File: src/rtl/mod_split_unif.sv
// mod_split_unif: decodes an (A, B) coded pair into a data byte and a
// condition bit. A legal pair differs by +3 (cond=1) or -1 (cond=0).
// Anything else is flagged as an error and locks the input until clr_err.
// Results sit in a single output register with a valid/ready handshake
// and support one pair per cycle.
// Optional build macro: SPLIT_UNIF_ERRCNT_EN adds a saturating error counter.
// Without it, err_count is tied to zero and the counter flops are not built.

// Combinational pair decoder.
module mod_split_unif_dec (
  input  logic [7:0] a,
  input  logic [7:0] b,
  output logic [7:0] data,
  output logic       cond,
  output logic       err
);
  logic [7:0] diff;

  // Classify the pair by the modulo-256 distance from A to B.
  always_comb begin
    diff = b - a;
    data = a;
    cond = 1'b0;
    err  = 1'b0;
    case (diff)
      8'h03:   cond = 1'b1;
      8'hFF:   data = a + 8'd1;
      default: err  = 1'b1;
    endcase
  end
endmodule

module mod_split_unif (
  input  logic       clk,
  input  logic       reset,
  input  logic       in_valid,
  input  logic [7:0] in_a,
  input  logic [7:0] in_b,
  output logic       in_ready,
  output logic       out_valid,
  input  logic       out_ready,
  output logic [7:0] out_data,
  output logic       out_cond,
  output logic       out_err,
  input  logic       clr_err,
  output logic [7:0] err_count
);
  typedef enum logic [0:0] {RUN = 1'b0, LOCK = 1'b1} state_t;

  typedef struct packed {
    logic [7:0] data;
    logic       cond;
    logic       err;
  } res_t;

  state_t state_q, state_d;
  res_t   res_q, dec;
  logic   vld_q;
  logic   accept;

  mod_split_unif_dec u_dec (
    .a    (in_a),
    .b    (in_b),
    .data (dec.data),
    .cond (dec.cond),
    .err  (dec.err)
  );

  // The output register can take a new pair when it is empty or draining
  // this cycle. A reset cycle never completes a handshake, so ready is
  // held low while reset is high.
  assign in_ready = !reset && (state_q == RUN) && (!vld_q || out_ready);
  assign accept   = in_valid && in_ready;

  // Output register. A load in the same cycle as a drain keeps valid high.
  always_ff @(posedge clk) begin
    if (reset) begin
      vld_q <= 1'b0;
      res_q <= '0;
    end else if (accept) begin
      vld_q <= 1'b1;
      res_q <= dec;
    end else if (out_ready) begin
      vld_q <= 1'b0;
    end
  end

  assign out_valid = vld_q;
  assign out_data  = res_q.data;
  assign out_cond  = res_q.cond;
  assign out_err   = res_q.err;

  // FSM state register.
  always_ff @(posedge clk) begin
    if (reset) state_q <= RUN;
    else       state_q <= state_d;
  end

  // FSM next state. An illegal accept locks the input. clr_err releases
  // the lock and is ignored in RUN. In LOCK no accept can happen, so
  // clr_err cannot race an illegal accept.
  always_comb begin
    state_d = state_q;
    case (state_q)
      RUN:     if (accept && dec.err) state_d = LOCK;
      LOCK:    if (clr_err)           state_d = RUN;
      default: state_d = RUN;
    endcase
  end

`ifdef SPLIT_UNIF_ERRCNT_EN
  logic [7:0] cnt_q;

  // Saturating count of illegal pairs. Only reset clears it.
  always_ff @(posedge clk) begin
    if (reset)                                 cnt_q <= 8'h00;
    else if (accept && dec.err && cnt_q != 8'hFF) cnt_q <= cnt_q + 8'd1;
  end

  assign err_count = cnt_q;
`else
  assign err_count = 8'h00;
`endif

endmodule

File: config.mk
export PLATFORM = asap7
export DESIGN_NAME = mod_split_unif
export DESIGN_NICKNAME = d
export VERILOG_FILES = /design/src/rtl/mod_split_unif.sv
export SDC_FILE = /design/constraint.sdc
export NUM_CORES = 1
export LEC_CHECK = 0
export BUFFER_PORTS_ARGS = -buffer_cell BUFx2_ASAP7_75t_R
export CAP_MARGIN = 30
export CORE_MARGIN = 0.75
export CORE_UTILIZATION = 51
export CORNER = BC
export DETAILED_ROUTE_END_ITERATION = 12
export PLACE_DENSITY = 0.9
export SLEW_MARGIN = 20
export SYNTH_ARGS = -nofsm -noshare
export SYNTH_HDL_FRONTEND = slang
export SYNTH_SLANG_ARGS = --single-unit
File: constraint.sdc
# times in ps, capacitances in fF
create_clock -name clk -period 221 [get_ports clk]
set_clock_uncertainty 15 [all_clocks]
set_input_delay 22.1 -clock clk [delete_from_list [all_inputs] [get_ports clk]]
set_output_delay 22.1 -clock clk [all_outputs]
set_load 0.5 [all_outputs]
==> metrics.log, run 1 <==
INFO  metric postCtsResizedCells = 0
INFO  metric wire_length_of_the_first_global_routing_pass = 885 microns
INFO  metric number_of_nets_in_the_layout = 320
INFO  metric die_area = 72.8 sq um
INFO  metric worst-path-max-fanout = 5
INFO  metric insertedDiodeCount = 0
INFO  metric holdCritPathClass = input port to register
INFO  metric portBuffers = 32
INFO  metric critPathCaptureType = register
INFO  metric fp.coreArea = 47.4 sq um
INFO  metric static-leakage-power = 21.0 nW
INFO  metric layout-drive-gt1-share = 53.7%
INFO  metric postSynth.asyncResetShare = 0%
INFO  metric chipWidth = 8.53 microns
INFO  metric cts.reportedPaths.clkPinSlew = 17 ps
INFO  metric clock-root-buffer = BUFx2_ASAP7_75t_R
INFO  metric synth_flop_cell = DFFHQNx1_ASAP7_75t_R
INFO  metric synth_area_per_cell = 0.118 sq um
INFO  metric finish.instance_area = 33.4 sq um
INFO  metric drt_wl_total = 532 microns
INFO  metric maxSlewViolCount = 0
INFO  metric drtIter0Drc = 22
INFO  metric per_cell_routed_wire_length = 1.53 microns
INFO  metric routed_via_density = 6.45
INFO  metric p_per_area = 10600 nW/um^2
INFO  metric grt_use_total = 9.61%
INFO  metric cts_max_path_buffers = 2
INFO  metric synth_area = 25.2 sq um
INFO  metric dp.cells = 340
INFO  metric setup-violations-final = 0
INFO  metric fmax = 4820 MHz
INFO  metric gp_congestion = 0.530
INFO  metric tightestPinTransition = 59.5 ps
INFO  metric io-pin-count = 41
INFO  metric floorplan.die.height = 8.53 microns
INFO  metric final-hold-violation-count = 0
INFO  metric synth-seq-area-share = 13.9%
INFO  metric start_util = 53.3%
INFO  metric maxSlewHeadroom = 81.4%
INFO  metric first_global_vias = 2154
INFO  metric cts_hold_buffers = 4
INFO  metric largest_net_degree_at_the_start_of_global_routing = 20
INFO  metric post-route-period-util = 93.9%
INFO  metric worst_ep_arrival = 222 ps
INFO  metric htree_num_levels = 1
INFO  metric area_after_dpl = 32.8 sq um
INFO  metric cap_violations = 0
INFO  metric post_synth_num_cell_types = 39
INFO  metric drt.antenna.violating_nets = 0
INFO  metric insertion_delay = 31 ps
INFO  metric drcViolationCount = 0
INFO  metric run_status = finished, final reports clean
INFO  metric synth.ff_latch_count = 12
INFO  metric setup.worst_path.start_class = input port
INFO  metric yosysWarnings = 1
INFO  metric irDropWorstVdd = 2110 uV
INFO  metric fin_setup_tns = 0 ps
INFO  metric numCtsBuffers = 3
INFO  metric final_cell_count_no_fill = 348
INFO  metric post-route-util = 70.5%
INFO  metric clock_sinks = 12
INFO  metric placement_rows = 25
INFO  metric post-cts-setup-buffer-count = 0
INFO  metric drtPass1Iterations = 2
INFO  metric routed-via-count = 2245
INFO  metric syn-instance-count = 214
INFO  metric min_period = 207 ps
INFO  metric syn2layout_area_growth = 32.3%
INFO  metric dp_hpwl = 471 microns
INFO  metric rsz0062_at_grt = no
INFO  metric gr-total-overflow = 0
INFO  metric setup.reg_to_reg.worst_slack = 29 ps
INFO  metric clock_tree_from_tritoncts = done
INFO  metric power = 0.353 mW
INFO  metric worstPathRequired = 235 ps
INFO  metric critPathKind = input port to register
## routing by layer
layer  vias up  track usage [%]  share of wire (%)  wire, microns
M1         933                -                  -              -
M2        1164             19.7                 34            181
M3         129             22.6                 54            287
M4          19             1.07                9.2             49
M5           0             2.24                2.4             13
M6           0                0                  0              0
M7           -                0                  0              0
## sequential cells by signal, summed over array words and instances (netlist names)
register / flops
out_data: 8
out_cond: 1
out_err: 1
out_valid: 1
state_q: 1
## worst max-delay path: stages
cell                 delay (ps)
BUFx2_ASAP7_75t_R            16
XNOR2x2_ASAP7_75t_R          31
AND2x4_ASAP7_75t_R           17
OA211x2_ASAP7_75t_R          26
OR3x1_ASAP7_75t_R            26
AND2x4_ASAP7_75t_R           17
OR5x1_ASAP7_75t_R            36
AO32x2_ASAP7_75t_R           28
## path summary, 6_finish.rpt
check        startpoint  depth (start not counted)     endpoint
max             in_a[3]                          8      state_q
max reg2reg     state_q                          5  out_data[4]
min             clr_err                          4      state_q
min reg2reg    out_cond                          2     out_cond
## synth_stat cells, drive strengths merged (4+ instances only)
| cell type | n | area share, % |
|---|---|---|
| AND2 | 8 | 3.5 |
| OR3 | 14 | 4.9 |
| AND3 | 8 | 2.8 |
| AND5 | 4 | 1.8 |
| XOR2 | 6 | 3.8 |
| OR4 | 5 | 2.0 |
| OA21 | 11 | 4.4 |
| BUF | 18 | 6.2 |
| AND4 | 7 | 3.1 |
| AO21 | 6 | 2.1 |
| AO31 | 5 | 4.6 |
| OAI21 | 6 | 2.8 |
| XNOR2 | 5 | 3.3 |
| AO211 | 6 | 5.5 |
| OA31 | 7 | 6.1 |
| NAND2 | 21 | 7.3 |
| INV | 33 | 5.8 |
| OA211 | 9 | 4.2 |
| OR5 | 6 | 2.8 |
| DFFHQN | 12 | 14 |
## kinds of logic after synthesis
family	synth area share, %
simple gates	30.0
flops	13.9
compound gates	36.9
xor+xnor	7.11
buf+inv	12.0
other cells	0.173
## cell usage in the layout (no fill, tap or decap), types with 2 or more instances in the layout
cell                  count
AND2x2_ASAP7_75t_R        4
AND2x4_ASAP7_75t_R        4
AND3x1_ASAP7_75t_R        8
AND4x1_ASAP7_75t_R        3
AND4x2_ASAP7_75t_R        4
AND5x1_ASAP7_75t_R        4
AO211x2_ASAP7_75t_R       6
AO21x1_ASAP7_75t_R        6
AO22x1_ASAP7_75t_R        2
AO31x2_ASAP7_75t_R        5
AOI211x1_ASAP7_75t_R      2
AOI22x1_ASAP7_75t_R       2
BUFx2_ASAP7_75t_R        39
BUFx3_ASAP7_75t_R        53
BUFx6f_ASAP7_75t_R        2
DFFHQNx1_ASAP7_75t_R     12
INVx1_ASAP7_75t_R        32
NAND2x1_ASAP7_75t_R      21
NOR2x1_ASAP7_75t_R        2
OA211x2_ASAP7_75t_R       9
OA21x2_ASAP7_75t_R       11
OA31x2_ASAP7_75t_R        7
OAI21x1_ASAP7_75t_R       6
OR3x1_ASAP7_75t_R        14
OR4x1_ASAP7_75t_R         5
OR5x1_ASAP7_75t_R         6
TIELOx1_ASAP7_75t_R       8
XNOR2x1_ASAP7_75t_R       2
XNOR2x2_ASAP7_75t_R       3
XOR2x2_ASAP7_75t_R        6
## layout make-up
type / instances / area (sq um)
clock buffer: 4 / 0.335
fill: 255 / 14.0
inverter: 33 / 1.46
multi-input combinational: 150 / 18.7
sequential: 12 / 3.50
tap: 50 / 1.46
tie: 8 / 0.350
timing repair buffer: 91 / 7.55
## power breakdown
group          internal [mW]  switching, mW  leakage, nW  total, mW
Clock                 0.0291         0.0279        0.217     0.0570
Combinational          0.107         0.0960         18.9      0.203
Sequential            0.0904        0.00243         1.95     0.0928
## per-stage QoR
step	hold WS, ps	setup slack [ps]
2_1_floorplan	9.40	-16.4
3_5_place_dp	24.4	-25.2
5_1_grt	4.85	10.9
6_report	5.08	13.6
4_1_cts	5.14	13.7
3_3_place_gp	24.2	-21.3
No activity file was read; power rests on OpenSTA's default activity.
==> run 2: changes to the inputs <==
==> constraint.sdc (replaced) <==
# times in ps, capacitances in fF
create_clock -name clk -period 221 [get_ports clk]
set_clock_uncertainty 15 [all_clocks]
set_input_delay 11.05 -clock clk [delete_from_list [all_inputs] [get_ports clk]]
set_output_delay 11.05 -clock clk [all_outputs]
set_load 0.5 [all_outputs]
==> run 2 against run 1 <==
Compared with the run above: first-iteration DRC count is 55% lower; fmax shrank 2.0%; die area did not move; count of clock-buffer cells in the layout decreased by 1; routed wire length up 1.1%; clock power fell by 24%; global-route usage is 0.085 points higher; sequential power barely moved; utilization down 0.34 points; worst hold slack got worse by 3.4 ps; non-clock buffer count up 1; largest cell class unchanged; largest power group unchanged.
==> metrics.log, run 2 (same netlist as run 1, synthesis figures left out) <==
INFO  metric insertion_delay = 29 ps
INFO  metric gp_congestion = 0.519
INFO  metric fin_setup_tns = 0 ps
INFO  metric cp_slowest_cell = OR5x1_ASAP7_75t_R
INFO  metric post-route-period-util = 95.8%
INFO  metric htree_num_levels = 1
INFO  metric layout-drive-gt1-share = 53.7%
INFO  metric dp_hpwl = 455 microns
INFO  metric holdCritPathClass = input port to register
INFO  metric critPathCaptureType = register
INFO  metric cts.reportedPaths.clkPinSlew = 15 ps
INFO  metric postCtsResizedCells = 0
INFO  metric critical_path_buf_inv_count = 2
INFO  metric dp.cells = 336
INFO  metric rsz0062_at_grt = no
INFO  metric irDropWorstVdd = 1820 uV
INFO  metric final-hold-violation-count = 0
INFO  metric switching_power = 0.124 mW
INFO  metric portBuffers = 32
INFO  metric fp.coreArea = 47.4 sq um
INFO  metric routed-via-count = 2314
INFO  metric drcViolationCount = 0
INFO  metric mostFrequentLayoutCell = BUFx3_ASAP7_75t_R
INFO  metric grt_use_total = 9.70%
INFO  metric detailedPlace.worstSlack = -14.1 ps
INFO  metric chipWidth = 8.53 microns
INFO  metric power = 0.339 mW
INFO  metric clock_sinks = 12
INFO  metric gr-total-overflow = 0
INFO  metric critical-path-top-delay-family = simple AND/OR/NAND/NOR gates
INFO  metric clock-root-buffer = BUFx2_ASAP7_75t_R
INFO  metric drtIter0Drc = 10
INFO  metric wire_length_of_the_first_global_routing_pass = 908 microns
INFO  metric floorplan.die.height = 8.53 microns
INFO  metric drt_wl_total = 538 microns
INFO  metric fmax = 4720 MHz
INFO  metric drtPass1Iterations = 3
INFO  metric setup.worst_path.start_class = input port
INFO  metric largest_net_degree_at_the_start_of_global_routing = 22
INFO  metric routed_via_density = 6.65
INFO  metric hold-worst-slack = 1.71 ps
INFO  metric post-cts-setup-buffer-count = 0
INFO  metric cpPeakStageDelay = 36 ps
INFO  metric cap_violations = 0
INFO  metric switching_share = 36.6%
INFO  metric numCtsBuffers = 3
INFO  metric seqPwrFrac = 27.4%
INFO  metric cts_hold_buffers = 9
INFO  metric largest_register_ff_count = 8
INFO  metric drt.antenna.violating_nets = 0
INFO  metric final_cell_count_no_fill = 348
INFO  metric maxSlewViolCount = 0
INFO  metric insertedDiodeCount = 0
INFO  metric first_global_vias = 2210
INFO  metric worst-path-max-fanout = 5
INFO  metric per_cell_routed_wire_length = 1.55 microns
INFO  metric number_of_nets_in_the_layout = 321
INFO  metric min_period = 212 ps
INFO  metric comb_power_share = 59.8%
INFO  metric run_status = finished, final reports clean
INFO  metric critPathKind = input port to register
INFO  metric worst_case_setup_margin_in_the_final_layout = 9.33 ps
INFO  metric internal-power = 0.215 mW
INFO  metric maxSlewHeadroom = 77.8%
INFO  metric io-pin-count = 41
INFO  metric start_util = 53.3%
INFO  metric worstPathCellList = BUFx2 > XNOR2x2 > AND2x4 > OA211x2 > OR3x1 > AND2x4 > OR5x1 > AO32x2 > BUFx2
INFO  metric static-leakage-power = 20.8 nW
INFO  metric placement_rows = 25
INFO  metric most-common-layout-cells = BUFx3_ASAP7_75t_R, BUFx2_ASAP7_75t_R, INVx1_ASAP7_75t_R
INFO  metric worst_ep_arrival = 223 ps
INFO  metric syn2layout_area_growth = 31.7%
INFO  metric tightestPinTransition = 71.0 ps
INFO  metric cts_max_path_buffers = 2
INFO  metric p_per_area = 10200 nW/um^2
INFO  metric power.share.clock = 12.8%
INFO  metric die_area = 72.8 sq um
INFO  metric worstPathRequired = 232 ps
INFO  metric setup-violations-final = 0
INFO  metric clock_tree_from_tritoncts = done
-- run 2: per-stage QoR --
step / utilization, % / area, sq um
final: 70.1 / 33.2
after global routing: 70.1 / 33.2
after CTS: 70.1 / 33.2
after detailed placement: 68.3 / 32.4
after global placement: 68.3 / 32.4
after floorplan: - / 26.0
-- run 2: path summary, 6_finish.rpt --
kind,startpoint,endpoint,slack [ps],cells after the start
worst max register to register,state_q,out_data[5],24,5
worst min register to register,out_cond,out_cond,29,2
worst min-delay path,in_a[7],out_data[7],2,4
worst max-delay path,in_b[3],state_q,9,9
-- run 2: routing by layer --
layer  vias to the layer above  global-route usage [%]  wire [microns]
M7                           -                       0               0
M1                         935                       -               -
M4                          21                    1.48              47
M2                        1230                    20.0             187
M3                         128                    22.3             289
M5                           0                    2.30              13
M6                           0                       0               0
-- run 2: layout make-up --
cell class / count / area, sq um
Multi-Input combinational cell: 150 / 18.7
Fill cell: 243 / 14.2
Timing Repair Buffer: 92 / 7.51
Sequential cell: 12 / 3.50
Inverter: 33 / 1.46
Tap cell: 50 / 1.46
Tie cell: 8 / 0.350
Clock buffer: 3 / 0.219
-- run 2: power groups by stage --
stage / clock network, mW / registers (mW) / logic, mW
global route: 0.0469 / 0.0931 / 0.211
CTS: 0.0437 / 0.0930 / 0.202
finish: 0.0432 / 0.0930 / 0.203
floorplan: 0 / 0.0953 / 0.139
detailed placement: 0 / 0.0956 / 0.197
global placement: 0 / 0.0954 / 0.194
-- run 2: tightest hold or removal path, stage by stage --
cell	delay, ps
BUFx2_ASAP7_75t_R	12
INVx1_ASAP7_75t_R	8
NAND2x1_ASAP7_75t_R	6
OA211x2_ASAP7_75t_R	21
==> run 3: changes to the inputs <==
Settings changed: CORE_ASPECT_RATIO from default to 0.5, PLACE_DENSITY 0.9 to default, PLACE_DENSITY_LB_ADDON from default to 0.12.
==> run 3 against run 2 <==
Compared with the run above: first-iteration DRC count increased to 3.2 times the previous value; worst hold slack got worse by 0.86 ps; routed wire length increased by 1.9%; cell area down 1.7%; sequential cell count stayed put; combinational power barely moved; register-to-register slack better by 6 ps; sequential share of layout area grew 0.18 points; worst setup slack worse by 1.8 ps; largest power group unchanged.
==> metrics.log, run 3 (same netlist as run 1, synthesis figures left out) <==
INFO  metric tightestPinTransition = 59.4 ps
INFO  metric fp.coreArea = 48.3 sq um
INFO  metric run_status = finished, final reports clean
INFO  metric rsz0062_at_grt = no
INFO  metric cpPeakStageDelay = 37 ps
INFO  metric chipWidth = 11.4 microns
INFO  metric cts.reportedPaths.clkPinSlew = 16 ps
INFO  metric io-pin-count = 41
INFO  metric fmax = 4680 MHz
INFO  metric start_util = 52.3%
INFO  metric clock_sinks = 12
INFO  metric holdCritPathClass = input port to register
INFO  metric grt_util_m4 = 2.28%
INFO  metric floorplan.die.height = 6.47 microns
INFO  metric most-common-layout-cells = BUFx2_ASAP7_75t_R, BUFx3_ASAP7_75t_R, INVx1_ASAP7_75t_R
INFO  metric static-leakage-power = 20.8 nW
INFO  metric number_of_nets_in_the_layout = 316
INFO  metric drcViolationCount = 0
INFO  metric portBuffers = 32
INFO  metric worstPathCellList = BUFx2 > XNOR2x2 > AND2x4 > OA211x2 > OR3x1 > AND2x4 > OR5x1 > AO32x2 > BUFx2
INFO  metric maxSlewViolCount = 0
INFO  metric gr-usage-m2 = 21.9%
INFO  metric critPathKind = input port to register
INFO  metric syn2layout_area_growth = 29.5%
INFO  metric setup-violations-final = 0
INFO  metric fin_setup_tns = 0 ps
INFO  metric p_per_area = 10700 nW/um^2
INFO  metric top_usage_layer = M2
INFO  metric gp_congestion = 0.588
INFO  metric routed_via_density = 6.94
INFO  metric drt.antenna.violating_nets = 0
INFO  metric clock-root-buffer = BUFx2_ASAP7_75t_R
INFO  metric postCtsResizedCells = 0
INFO  metric min_period = 214 ps
INFO  metric cts_hold_buffers = 9
INFO  metric numCtsBuffers = 3
INFO  metric clock_tree_from_tritoncts = done
INFO  metric post-route-period-util = 96.6%
INFO  metric per_cell_routed_wire_length = 1.66 microns
INFO  metric irDropWorstVdd = 4370 uV
INFO  metric cts_max_path_buffers = 2
INFO  metric first_global_vias = 2173
INFO  metric drtIter0Drc = 32
INFO  metric drt_wl_total = 548 microns
INFO  metric grt_use_total = 9.26%
INFO  metric htree_num_levels = 1
INFO  metric gr-total-overflow = 0
INFO  metric worst-path-max-fanout = 5
INFO  metric critPathCaptureType = register
INFO  metric cap_violations = 0
INFO  metric drtPass1Iterations = 4
INFO  metric routed-via-count = 2291
INFO  metric groute.layer.m3.usage = 18.4%
INFO  metric dp_hpwl = 472 microns
INFO  metric post-cts-setup-buffer-count = 0
INFO  metric largest_register_ff_count = 8
INFO  metric placement_rows = 18
INFO  metric die_area = 74.1 sq um
INFO  metric setup.worst_path.start_class = input port
INFO  metric hold-worst-slack = 0.853 ps
INFO  metric layout-drive-gt1-share = 53.1%
INFO  metric cp_slowest_cell = OR5x1_ASAP7_75t_R
INFO  metric worst_ep_arrival = 227 ps
INFO  metric worstPathRequired = 234 ps
INFO  metric insertedDiodeCount = 0
INFO  metric maxSlewHeadroom = 81.4%
INFO  metric insertion_delay = 30 ps
INFO  metric wire_length_of_the_first_global_routing_pass = 926 microns
INFO  metric largest_net_degree_at_the_start_of_global_routing = 19
INFO  metric final-hold-violation-count = 0
INFO  metric mostFrequentLayoutCell = BUFx2_ASAP7_75t_R
[run 3: cell types whose count changed in the layout (fill, tap and decap cells not counted), sizes merged]
cell / delta
BUF: -4
[run 3: critical path: cells and delay by family]
kind / cells / cell delay, ps
buffers and inverters: 2 / 29
xor gates and xnor gates: 1 / 32
AOI/OAI and AO/OA: 2 / 55
and+or+nand+nor: 4 / 98
[run 3: metrics by stage]
step	utilization (%)	power [mW]	instance area [sq um]	cells	setup slack [ps]
6_report	67.7	0.350	32.7	330	7.48
3_3_place_gp	65.6	0.289	31.7	317	-11.8
5_1_grt	67.7	0.362	32.7	330	5.85
2_1_floorplan	-	0.234	26.0	221	-5.46
4_1_cts	67.7	0.350	32.7	330	8.90
3_5_place_dp	65.6	0.291	31.7	317	-15.9
[run 3: report_power, final]
group / internal [mW] / switching [mW]
sequential: 0.0904 / 0.00232
combinational: 0.104 / 0.0961
clock: 0.0291 / 0.0276
total: 0.224 / 0.126
[run 3: path summary, 6_finish.rpt]
path / start / endpoint / slack, ps / cells after the start
setup reg to reg: state_q / out_data[4] / 30 / 5
setup / recovery: in_a[3] / state_q / 7 / 9
hold / removal: in_a[7] / out_data[7] / 0.9 / 4
hold reg to reg: out_cond / out_cond / 29 / 2
[run 3: layer usage]
| metal | share of wire (%) | up-vias | routed length (microns) |
|---|---|---|---|
| M7 | 0 | - | 0 |
| M6 | 0 | 0 | 0 |
| M5 | 2.2 | 0 | 12 |
| M4 | 9.7 | 16 | 53 |
| M3 | 45 | 123 | 249 |
| M2 | 43 | 1226 | 233 |
| M1 | - | 926 | - |
[run 3: layout make-up]
class	count	area [sq um]
Multi-Input combinational cell	150	18.7
Fill cell	291	15.6
Timing Repair Buffer	87	7.25
Sequential cell	12	3.50
Inverter	33	1.46
Tap cell	36	1.05
Tie cell	8	0.350
Clock buffer	4	0.335
